File: config.mk
export PLATFORM = asap7
export DESIGN_NAME = if_unit
export DESIGN_NICKNAME = d
export VERILOG_FILES = /design/src/rtl/cpu_pkg.sv /design/src/rtl/if_unit_ifid.sv /design/src/rtl/if_unit.sv
export SDC_FILE = /design/constraint.sdc
export NUM_CORES = 1
export LEC_CHECK = 0
export ABC_AREA = 1
export BUFFER_PORTS_ARGS = -buffer_cell BUFx2_ASAP7_75t_R
export CAP_MARGIN = 25
export CORE_ASPECT_RATIO = 1.5
export CORE_MARGIN = 1
export CORE_UTILIZATION = 53
export CORNER = TC
export CTS_BUF_LIST = BUFx8_ASAP7_75t_R
export DETAILED_ROUTE_END_ITERATION = 8
export MAX_ROUTING_LAYER = M5
export PLACE_DENSITY_LB_ADDON = 0.12
export SLEW_MARGIN = 5
export SYNTH_ARGS = -nofsm -noshare
export SYNTH_HDL_FRONTEND = slang
export SYNTH_SLANG_ARGS = --single-unit
File: constraint.sdc
# times in ps, capacitances in fF
create_clock -name clk -period 280 [get_ports clk]
set_input_delay 28 -clock clk [delete_from_list [all_inputs] [get_ports clk]]
set_output_delay 28 -clock clk [all_outputs]
set_load 10 [all_outputs]
File: src/rtl/cpu_pkg.sv
`default_nettype none
// ============================================================================
//  Module   : cpu_pkg
//  Purpose  : Shared constants, field positions and IF/ID payload type.
//  Revision : 1.0  initial release
// ============================================================================
package cpu_pkg;

    localparam logic [31:0] NOP_INSTR = 32'h0000_0000;
    localparam logic [5:0]  OPC_HALT  = 6'h3F;

    // Field bit positions, shared with decode.
    localparam int OPC_MSB   = 31;
    localparam int OPC_LSB   = 26;
    localparam int RD_MSB    = 25;
    localparam int RD_LSB    = 21;
    localparam int RT_MSB    = 20;
    localparam int RT_LSB    = 16;
    localparam int RS_MSB    = 15;
    localparam int RS_LSB    = 11;
    localparam int SHAMT_MSB = 10;
    localparam int SHAMT_LSB = 6;
    localparam int IIMM_MSB  = 15;
    localparam int JIMM_MSB  = 25;
    localparam int AIMM_MSB  = 20;

    typedef struct packed {
        logic        valid;
        logic [31:0] instr;
        logic [31:0] pc_plus1;
    } ifid_t;

    function automatic logic [5:0] opcode(input logic [31:0] word);
        return word[OPC_MSB:OPC_LSB];
    endfunction

endpackage
`default_nettype wire

File: src/rtl/if_unit_ifid.sv
`default_nettype none
// ============================================================================
//  Module   : ifid_reg
//  Purpose  : IF/ID pipeline register with hold/clear and decode field slicing.
//  Revision : 1.0  initial release
// ============================================================================
module ifid_reg #(
    parameter logic [31:0] NOP_INSTR = cpu_pkg::NOP_INSTR
) (
    input  logic        clk,
    input  logic        rst,
    input  logic        i_hold,
    input  logic        i_clear,
    input  logic        i_load_valid,
    input  logic [31:0] i_load_instr,
    input  logic [31:0] i_load_pc,
    output logic        o_valid,
    output logic [31:0] o_instr,
    output logic [31:0] o_pc,
    output logic [4:0]  o_rd,
    output logic [4:0]  o_rt,
    output logic [4:0]  o_rs,
    output logic [4:0]  o_shamt,
    output logic [15:0] o_i_imm,
    output logic [25:0] o_j_imm,
    output logic [20:0] o_a_imm
);
    import cpu_pkg::*;

    ifid_t ifid_q;
    ifid_t ifid_d;

    // The PC field only moves on a real instruction so decode keeps the last PC+1 across bubbles.
    always_comb begin
        ifid_d = ifid_q;
        if (i_clear) begin
            ifid_d.valid = 1'b0;
            ifid_d.instr = NOP_INSTR;
        end else if (!i_hold) begin
            ifid_d.valid = i_load_valid;
            ifid_d.instr = i_load_valid ? i_load_instr : NOP_INSTR;
            if (i_load_valid) begin
                ifid_d.pc_plus1 = i_load_pc;
            end
        end
    end

    always_ff @(posedge clk) begin
        if (!rst) begin
            ifid_q.valid    <= 1'b0;
            ifid_q.instr    <= NOP_INSTR;
            ifid_q.pc_plus1 <= 32'h0;
        end else begin
            ifid_q <= ifid_d;
        end
    end

    always_comb begin
        o_valid = ifid_q.valid;
        o_instr = ifid_q.valid ? ifid_q.instr : NOP_INSTR;
        o_pc    = ifid_q.pc_plus1;
        o_rd    = '0;
        o_rt    = '0;
        o_rs    = '0;
        o_shamt = '0;
        o_i_imm = '0;
        o_j_imm = '0;
        o_a_imm = '0;
        if (ifid_q.valid) begin
            o_rd    = ifid_q.instr[RD_MSB:RD_LSB];
            o_rt    = ifid_q.instr[RT_MSB:RT_LSB];
            o_rs    = ifid_q.instr[RS_MSB:RS_LSB];
            o_shamt = ifid_q.instr[SHAMT_MSB:SHAMT_LSB];
            o_i_imm = ifid_q.instr[IIMM_MSB:0];
            o_j_imm = ifid_q.instr[JIMM_MSB:0];
            o_a_imm = ifid_q.instr[AIMM_MSB:0];
        end
    end

endmodule
`default_nettype wire

File: src/rtl/if_unit.sv
`default_nettype none
// ============================================================================
//  Module   : if_unit
//  Purpose  : Instruction fetch (PC, imem issue, stall/redirect) feeding IF/ID.
//             Optional HALT support is enabled by defining IF_UNIT_HALT_EN.
//  Revision : 1.0  initial release
// ============================================================================
module if_unit #(
    parameter logic [31:0] PC_RESET  = 32'h0000_0000,
    parameter logic [31:0] NOP_INSTR = cpu_pkg::NOP_INSTR
) (
    input  logic        clk,
    input  logic        rst,
    input  logic        data_hazard,
    input  logic        redirect,
    input  logic [31:0] redirect_pc,
    output logic [31:0] imem_addr,
    output logic        imem_rd_en,
    input  logic [31:0] imem_rdata,
    output logic        ifid_valid,
    output logic [31:0] ifid_instr,
    output logic [31:0] PC_out,
    output logic [4:0]  R_I_A_type_rd,
    output logic [4:0]  R_type_rt,
    output logic [4:0]  R_I_type_rs,
    output logic [4:0]  R_type_shamt,
    output logic [15:0] I_type_imm,
    output logic [25:0] J_type_imm,
    output logic [20:0] A_type_imm,
    output logic        halted
);
    import cpu_pkg::*;

    logic [31:0] fetch_pc_q, fetch_pc_d;
    logic [31:0] issued_pc_q, issued_pc_d;
    logic        issued_valid_q, issued_valid_d;
    logic        halted_q, halted_d;
    logic        w_ifid_hold;
    logic        w_ifid_clear;
    logic        w_halt_seen;

`ifdef IF_UNIT_HALT_EN
    assign w_halt_seen = issued_valid_q && (opcode(imem_rdata) == OPC_HALT);
`else
    assign w_halt_seen = 1'b0;
`endif

    // Halt dominates redirect, redirect dominates stall.
    always_comb begin
        fetch_pc_d     = fetch_pc_q;
        issued_pc_d    = issued_pc_q;
        issued_valid_d = issued_valid_q;
        halted_d       = halted_q;
        w_ifid_hold    = 1'b0;
        w_ifid_clear   = 1'b0;
        if (halted_q) begin
            issued_valid_d = 1'b0;
            w_ifid_clear   = 1'b1;
        end else if (redirect) begin
            fetch_pc_d     = redirect_pc;
            issued_valid_d = 1'b0;
            w_ifid_clear   = 1'b1;
        end else if (data_hazard) begin
            w_ifid_hold    = 1'b1;
        end else begin
            issued_pc_d    = fetch_pc_q;
            issued_valid_d = 1'b1;
            fetch_pc_d     = fetch_pc_q + 32'd1;
            halted_d       = w_halt_seen;
        end
    end

    always_ff @(posedge clk) begin
        if (!rst) begin
            fetch_pc_q     <= PC_RESET;
            issued_pc_q    <= PC_RESET;
            issued_valid_q <= 1'b0;
            halted_q       <= 1'b0;
        end else begin
            fetch_pc_q     <= fetch_pc_d;
            issued_pc_q    <= issued_pc_d;
            issued_valid_q <= issued_valid_d;
            halted_q       <= halted_d;
        end
    end

    // Re-presenting the in-flight address during a stall keeps imem_rdata aligned on release.
    assign imem_addr  = (data_hazard && !redirect) ? issued_pc_q : fetch_pc_q;
    assign imem_rd_en = rst && !halted_q;
    assign halted     = halted_q;

    ifid_reg #(
        .NOP_INSTR (NOP_INSTR)
    ) u_ifid_reg (
        .clk          (clk),
        .rst          (rst),
        .i_hold       (w_ifid_hold),
        .i_clear      (w_ifid_clear),
        .i_load_valid (issued_valid_q),
        .i_load_instr (imem_rdata),
        .i_load_pc    (issued_pc_q + 32'd1),
        .o_valid      (ifid_valid),
        .o_instr      (ifid_instr),
        .o_pc         (PC_out),
        .o_rd         (R_I_A_type_rd),
        .o_rt         (R_type_rt),
        .o_rs         (R_I_type_rs),
        .o_shamt      (R_type_shamt),
        .o_i_imm      (I_type_imm),
        .o_j_imm      (J_type_imm),
        .o_a_imm      (A_type_imm)
    );

endmodule
`default_nettype wire

==> flow_metrics.tcl, run 1 <==
set metrics [dict create \
    yosys.area.top_type "DFFHQNx1" \
    ctsResizeCount 0 \
    multiInputGateArea_um2 69.0 \
    ys_types 34 \
    hpwl_um 2340 \
    min_path_cells 4 \
    drive_gt1_share_pct 42.6 \
    grt_first_pass_wirelength_um 4530 \
    gp_congestion 0.601 \
    synth_top_area_share_pct 29.7 \
    stdcell_area_um2 150 \
    grt_use_m4_pct 3.01 \
    rr_startpoint "issued_pc_q[0]$_SDFFE_PN0P_" \
    slew_violations 0 \
    power_w 0.00133 \
    min_from "redirect_pc[15]" \
    yosysWarnings 1 \
    cp-end-kind "output pin" \
    grt_util_m2_pct 23.6 \
    skew_ps 4.42 \
    crit_arrival_ps 240 \
    synth_area_um2 128 \
    status "finished, final reports clean" \
    hold_end "fetch_pc_q[15]$_SDFFE_PN0P_" \
    seqPwrFrac_pct 45.0 \
    syn_to_final_growth_pct 17.2 \
    grt_pass1_vias 9185 \
    cts_tree "built" \
    reg2reg_depth 8 \
    fmax_mhz 3730 \
    htree_levels 4 \
    via_per_inst 6.49 \
    instances_no_fill 1493 \
    cts_buffers 17 \
    ys_seq_elements 130 \
    power.density_nw_per_um2 8910 \
    dieArea_um2 308 \
    synth_compound_area_share_pct 25.6 \
    path_max_fanout 9 \
    drc 0 \
    clk_pin_slew_ps 16 \
    ir_drop_v 0.00343 \
    use_m3_pct 25.4 \
    port_buffers 248 \
    worst_ep_required_time_ps 252 \
    sw_frac_of_total_pct 29.2 \
    cts_buffer_depth 2 \
    grt_max_degree 69 \
    p_int_w 0.000943 \
    cts.sinks 130 \
    rrSetupSlack_ps 16 \
    synth_xor_area_share_pct 1.38 \
    seq_area_um2 37.9 \
    gr-max-usage-layer "M3" \
    ys_seq_area_share_pct 29.7 \
    track_usage_pct 15.1 \
    ant_nets 0 \
    dp_slack_ps 18.7 \
    synth-simple-area-share_pct 27.2 \
    wl_um 2930 \
    p_clk_share_pct 36.2 \
    synth_comb_area_leader "simple AND/OR/NAND/NOR gates" \
    setup_tns_ps 0 \
    power_leakage_nw 142 \
    dp_cells 1419 \
    setup_viol 0 \
    maxCapViolCount 0 \
    via_count 9688 \
    crit_type "reg2out" \
    grt_setup_unrepaired "false" \
    hold_class "in2reg" \
    syn_nets 1225 \
    pwr-share-comb_pct 18.9 \
    n_fill_cell 1418 \
    rows 70 \
    clock_latency_ps 63 \
    nNetsFinal 1408 \
    place_area_um2 142 \
    io_pins 250 \
    detail_route.iter0.violations 136 \
    wl_per_cell_um 1.96 \
    reg2reg_to "u_ifid_reg.o_pc[26]$_SDFFE_PN0P_" \
    grt_overflow_total 0 \
    hold_viol_final 0 \
    synthAdderAreaFrac_pct 0 \
    fin_ws_ps 12.1 \
    die_h_um 21.0 \
    cts_root_buf "BUFx8" \
    core_um2 239 \
    fin_crit_sh_pct 95.7 \
    tightest_slew_ps 131 \
    n_antenna_cell 0 \
    avgSynthCellArea_um2 0.110 \
    start_kind "flip-flop" \
    synth.area.top_cells "DFFHQNx1 30%, NOR2x1 10%, BUFx2 9.9%, AOI21x1 5.8%, INVx1 5.7%" \
    start_util_pct 53.4 \
    die_w_um 14.7 \
    synth_cells 1157 \
    fin_crit_ps 268 \
    relSlewSlack_pct 58.9 \
    dr.pass1.iters 4 \
    p_sw_w 0.000389 \
]
-- layout by cell type (no fill, tap or decap), types with 5 or more instances in the layout --
| cell type | synthesis | final |
|---|---|---|
| AND2x2 | 79 | 79 |
| AND3x1 | 6 | 6 |
| AND4x1 | 10 | 10 |
| AO21x1 | 73 | 73 |
| AO22x1 | 16 | 16 |
| AO32x1 | 37 | 37 |
| AOI21x1 | 63 | 63 |
| BUFx2 | 174 | 286 |
| BUFx3 | 5 | 46 |
| BUFx6f | 0 | 10 |
| BUFx8 | 0 | 21 |
| DFFHQNx1 | 130 | 129 |
| INVx1 | 165 | 167 |
| INVx2 | 3 | 7 |
| NAND2x1 | 68 | 68 |
| NAND2x2 | 10 | 10 |
| NAND3x1 | 12 | 12 |
| NOR2x1 | 149 | 149 |
| NOR2x2 | 6 | 6 |
| NOR3x1 | 6 | 6 |
| OA211x2 | 21 | 21 |
| OA21x2 | 64 | 64 |
| OAI21x1 | 18 | 18 |
| OR2x2 | 5 | 5 |
| OR3x1 | 10 | 10 |
| XOR2x2 | 11 | 11 |
-- timing repair --
item	CTS	global route
cloned	0	0
endpoints found under the setup margin	90	1
hold buffers	35	3
setup buffers	1	3
hold endpoints to repair	35	3
-- routing by layer --
metal	up-vias	wire, um
M2	5046	1020
M3	513	1520
M4	145	251
M6	0	0
M5	0	128
M7	-	0
M1	3984	-
-- cells in the mapped netlist (all sizes together) --
library cell / n
NAND2: 78
OAI21: 18
INV: 169
DFFHQN: 130
NOR3: 6
AO21: 73
OAI22: 1
AO31: 1
OA21: 64
AND4: 11
AOI22: 3
NAND3: 12
OR4: 4
OR2: 5
BUF: 179
XOR2: 11
TIELO: 1
AO221: 1
AO22: 16
AOI221: 2
AOI21: 63
OR3: 10
NOR2: 155
AND3: 6
AO32: 37
OA211: 21
AND2: 80
-- area by class of cell --
cell class	instances	share of cell area, %
Timing Repair Buffer	343	17.7
Clock inverter	11	0.507
Tap cell	140	2.73
Tie cell	1	0.0293
Clock buffer	21	2.46
Inverter	169	5.01
Multi-Input combinational cell	678	46.2
Sequential cell	130	25.4
-- stage by stage --
step | util (%) | hold slack [ps]
3_3_place_gp | 59.4 | 55.6
5_1_grt | 62.6 | 2.44
4_1_cts | 62.4 | 0.280
2_1_floorplan | - | 36.6
3_5_place_dp | 59.4 | 55.8
6_report | 62.6 | 4.66
-- power by group through the flow --
stage / sequential (W) / combinational, W / clock (W)
2_1_floorplan: 0.000615 / 0.000186 / 0
3_3_place_gp: 0.000616 / 0.000240 / 0
3_5_place_dp: 0.000616 / 0.000240 / 0
4_1_cts: 0.000599 / 0.000249 / 0.000487
5_1_grt: 0.000600 / 0.000261 / 0.000502
6_report: 0.000599 / 0.000251 / 0.000482
-- critical path: stages (launching register included) --
cell	delay (ps)
DFFHQNx2	70
BUFx3	37
NOR2x1	22
BUFx2	42
-- registers in the layout (all words and copies together), names as in the netlist --
register,count
issued_valid_q,1
u_ifid_reg.ifid_q,32
u_ifid_reg.o_pc,32
fetch_pc_q,32
u_ifid_reg.o_valid,1
issued_pc_q,32
-- worst max-delay path by stage --
| stage | startpoint | endpoint | slack (ps) |
|---|---|---|---|
| 3_3_place_gp | issued_pc_q[0]$_SDFFE_PN0P_ | u_ifid_reg.o_pc[26]$_SDFFE_PN0P_ | 21 |
| 2_1_floorplan | issued_pc_q[1]$_SDFFE_PN0P_ | u_ifid_reg.o_pc[26]$_SDFFE_PN0P_ | 18 |
| 4_1_cts | issued_pc_q[26]$_SDFFE_PN0P_ | imem_addr[26] | 3 |
| 3_5_place_dp | issued_pc_q[0]$_SDFFE_PN0P_ | u_ifid_reg.o_pc[26]$_SDFFE_PN0P_ | 19 |
| 6_report | u_ifid_reg.o_valid$_SDFFE_PP0N_ | J_type_imm[25] | 12 |
| 5_1_grt | u_ifid_reg.o_valid$_SDFFE_PP0N_ | J_type_imm[25] | 2 |
-- logic make-up after synthesis --
family | count (synthesis)
AOI/OAI and AO/OA | 300
xor gates and xnor gates | 11
buffers and inverters | 348
DFF | 130
other | 1
and+or+nand+nor | 367
Note: power is estimated with default switching activity, not from simulation.
==> inputs of run 2 (changes only) <==
ABC_AREA = unset   (was 1)
CORE_UTILIZATION = 45   (was 53)
==> run 2 against run 1 <==
Effect of this change: routed wire length down 11%; sequential cell count is the same; clock power is essentially flat; combinational power grew 8.0%; count of clock-buffer cells in the layout is 2 higher; fmax shrank 3.1%; largest power group unchanged.
==> flow_metrics.tcl, run 2 <==
set metrics [dict create \
    min_path_cells 4 \
    yosys.area.top_type "DFFHQNx1" \
    clock_latency_ps 63 \
    slew_violations 0 \
    rrSetupSlack_ps 3 \
    path_max_fanout 4 \
    n_fill_cell 1446 \
    p_sw_w 0.000373 \
    wl_per_cell_um 1.94 \
    cp-end-kind "flip-flop" \
    rows 72 \
    grt_setup_unrepaired "true" \
    n_antenna_cell 0 \
    ys_seq_area_share_pct 33.2 \
    place_area_um2 131 \
    clk_pin_slew_ps 16 \
    ir_drop_v 0.00364 \
    fmax_mhz 3620 \
    ant_nets 0 \
    via_count 8850 \
    synth_common_cells "183 x BUFx2, 130 x DFFHQNx1, 91 x OA21x2, 88 x INVx1, 82 x NOR2x1" \
    holdWs_ps 2.93 \
    tightest_slew_ps 141 \
    cts_buffers 17 \
    sw_frac_of_total_pct 27.7 \
    synth_top_area_share_pct 33.2 \
    synth-async-reset-ratio_pct 0 \
    start_util_pct 45.4 \
    pwr-share-comb_pct 20.1 \
    avgSynthCellArea_um2 0.115 \
    nNetsFinal 1254 \
    yosysMostFrequentCell "BUFx2" \
    cts_tree "built" \
    start_kind "flip-flop" \
    skew_ps 4.36 \
    core_um2 252 \
    reg2reg_depth 6 \
    grt_pass1_vias 8194 \
    die_w_um 15.0 \
    fin_ws_ps 3.44 \
    rr_startpoint "fetch_pc_q[14]$_SDFFE_PN0P_" \
    p_clk_share_pct 36.0 \
    syn_to_final_growth_pct 20.4 \
    detail_route.iter0.violations 184 \
    power_leakage_nw 137 \
    grt_first_pass_wirelength_um 4010 \
    port_buffers 248 \
    die_h_um 21.5 \
    final_common_cell "BUFx2" \
    htree_levels 4 \
    dr.pass1.iters 4 \
    stdcell_area_um2 138 \
    synth.area.top_cells "DFFHQNx1 33%, BUFx2 12%, OA21x2 8.1%, NOR2x1 6.3%, AND3x1 5.2%" \
    dieArea_um2 323 \
    seqPwrFrac_pct 43.9 \
    syn_nets 1064 \
    status "finished, final reports clean" \
    cts_buffer_depth 2 \
    power.density_nw_per_um2 9770 \
    gp_congestion 0.575 \
    grt_max_degree 88 \
    p_int_w 0.000972 \
    min_from "redirect_pc[24]" \
    synth_area_um2 114 \
    fin_crit_sh_pct 98.8 \
    grt_overflow_total 0 \
    hpwl_um 2020 \
    instances_no_fill 1343 \
    via_per_inst 6.59 \
    setup_viol 0 \
    relSlewSlack_pct 55.8 \
    wl_um 2610 \
    cts.sinks 130 \
    cts_root_buf "BUFx8" \
    final_cell_mix "275 x BUFx2, 129 x DFFHQNx1, 92 x INVx1" \
    track_usage_pct 12.5 \
    drive_gt1_share_pct 50.4 \
    ys_types 31 \
    reg2reg_to "fetch_pc_q[21]$_SDFFE_PN0P_" \
    dp_slack_ps -4.07 \
    setup_tns_ps 0 \
    worst_ep_required_time_ps 332 \
    dp_cells 1277 \
    ys.flop_type "DFFHQNx1" \
    yosysWarnings 1 \
    synth_cells 996 \
    hold_class "in2reg" \
    maxCapViolCount 0 \
    drc 0 \
    io_pins 250 \
    crit_arrival_ps 329 \
    hold_viol_final 0 \
    crit_type "reg2reg" \
    fin_crit_ps 277 \
    hold_end "fetch_pc_q[24]$_SDFFE_PN0P_" \
    ys_seq_elements 130 \
]
## run 2: cell types whose count changed after synthesis, sizes merged, moves of 22 or more
| cell | previous run | this run |
|---|---|---|
| OA211 | 21 | 47 |
| AO32 | 37 | 13 |
| AO21 | 73 | 23 |
| OR4 | 4 | 26 |
| AND2 | 80 | 33 |
| AND3 | 6 | 68 |
| NOR2 | 155 | 83 |
| OR3 | 10 | 52 |
| INV | 169 | 88 |
| AOI21 | 63 | 4 |
| OA21 | 64 | 91 |
## run 2: cells by family (layout without fill, tap and decap cells)
family / Yosys count / after routing / synth area share (%)
flops: 130 / 130 / 33.2
compound gates: 202 / 202 / 19.3
other cells: 1 / 1 / 0.0383
xor+xnor: 22 / 22 / 3.11
buf+inv: 279 / 482 / 15.8
simple gates: 362 / 362 / 28.6
## run 2: layer usage
metal	GRT usage, %	wire length (um)	up-vias
M1	-	-	3610
M7	-	0	-
M6	-	0	0
M3	19.4	1250	480
M4	3.05	225	96
M5	2.93	88	0
M2	21.5	1050	4664
## run 2: worst max path at each step
stage	to	cells after the start	slack (ps)	start
floorplan	fetch_pc_q[19]$_SDFFE_PN0P_	7	-12	fetch_pc_q[0]$_SDFFE_PN0P_
global placement	fetch_pc_q[21]$_SDFFE_PN0P_	6	-1	fetch_pc_q[14]$_SDFFE_PN0P_
detailed placement	fetch_pc_q[21]$_SDFFE_PN0P_	6	-4	fetch_pc_q[14]$_SDFFE_PN0P_
CTS	fetch_pc_q[21]$_SDFFE_PN0P_	6	1	fetch_pc_q[14]$_SDFFE_PN0P_
global route	fetch_pc_q[28]$_SDFFE_PN0P_	5	-1	fetch_pc_q[14]$_SDFFE_PN0P_
finish	fetch_pc_q[21]$_SDFFE_PN0P_	6	3	fetch_pc_q[14]$_SDFFE_PN0P_
## run 2: through the flow
step           power, W  utilization (%)
2_1_floorplan  0.000807                -
3_3_place_gp   0.000869             51.8
3_5_place_dp   0.000870             51.8
4_1_cts         0.00135             54.1
5_1_grt         0.00138             54.7
6_report        0.00135             54.7
## run 2: final cells by class
cell class | count | area, um^2 | share of cell area [%]
Clock buffer | 23 | 4.02 | 2.92
Clock inverter | 9 | 0.467 | 0.339
Tie cell | 1 | 0.0437 | 0.0318
Tap cell | 144 | 4.20 | 3.05
Multi-Input combinational cell | 586 | 58.5 | 42.5
Inverter | 88 | 3.85 | 2.80
Timing Repair Buffer | 362 | 28.7 | 20.8
Sequential cell | 130 | 37.9 | 27.5
## run 2: worst max-delay path, cell delays in order, from the launching register on
cell	delay, ps
DFFHQNx1	61
BUFx3	29
OR4x1	36
OR4x1	52
OR3x1	36
XOR2x2	34
AO21x1	18
## run 2: what timing repair did
item / CTS / global route
endpoints found under the hold margin: 15 / 15
resized for setup: 1 / 5
hold buffers: 16 / 15
pin swaps: 0 / 1
setup endpoints to repair: 1 / 8
setup buffers: 0 / 3
## run 2: power by group through the flow
stage	sequential, W	combinational, W	clock (W)
3_5_place_dp	0.000607	0.000263	0
6_report	0.000590	0.000271	0.000484
3_3_place_gp	0.000607	0.000263	0
4_1_cts	0.000590	0.000267	0.000489
2_1_floorplan	0.000612	0.000195	0
5_1_grt	0.000591	0.000282	0.000507
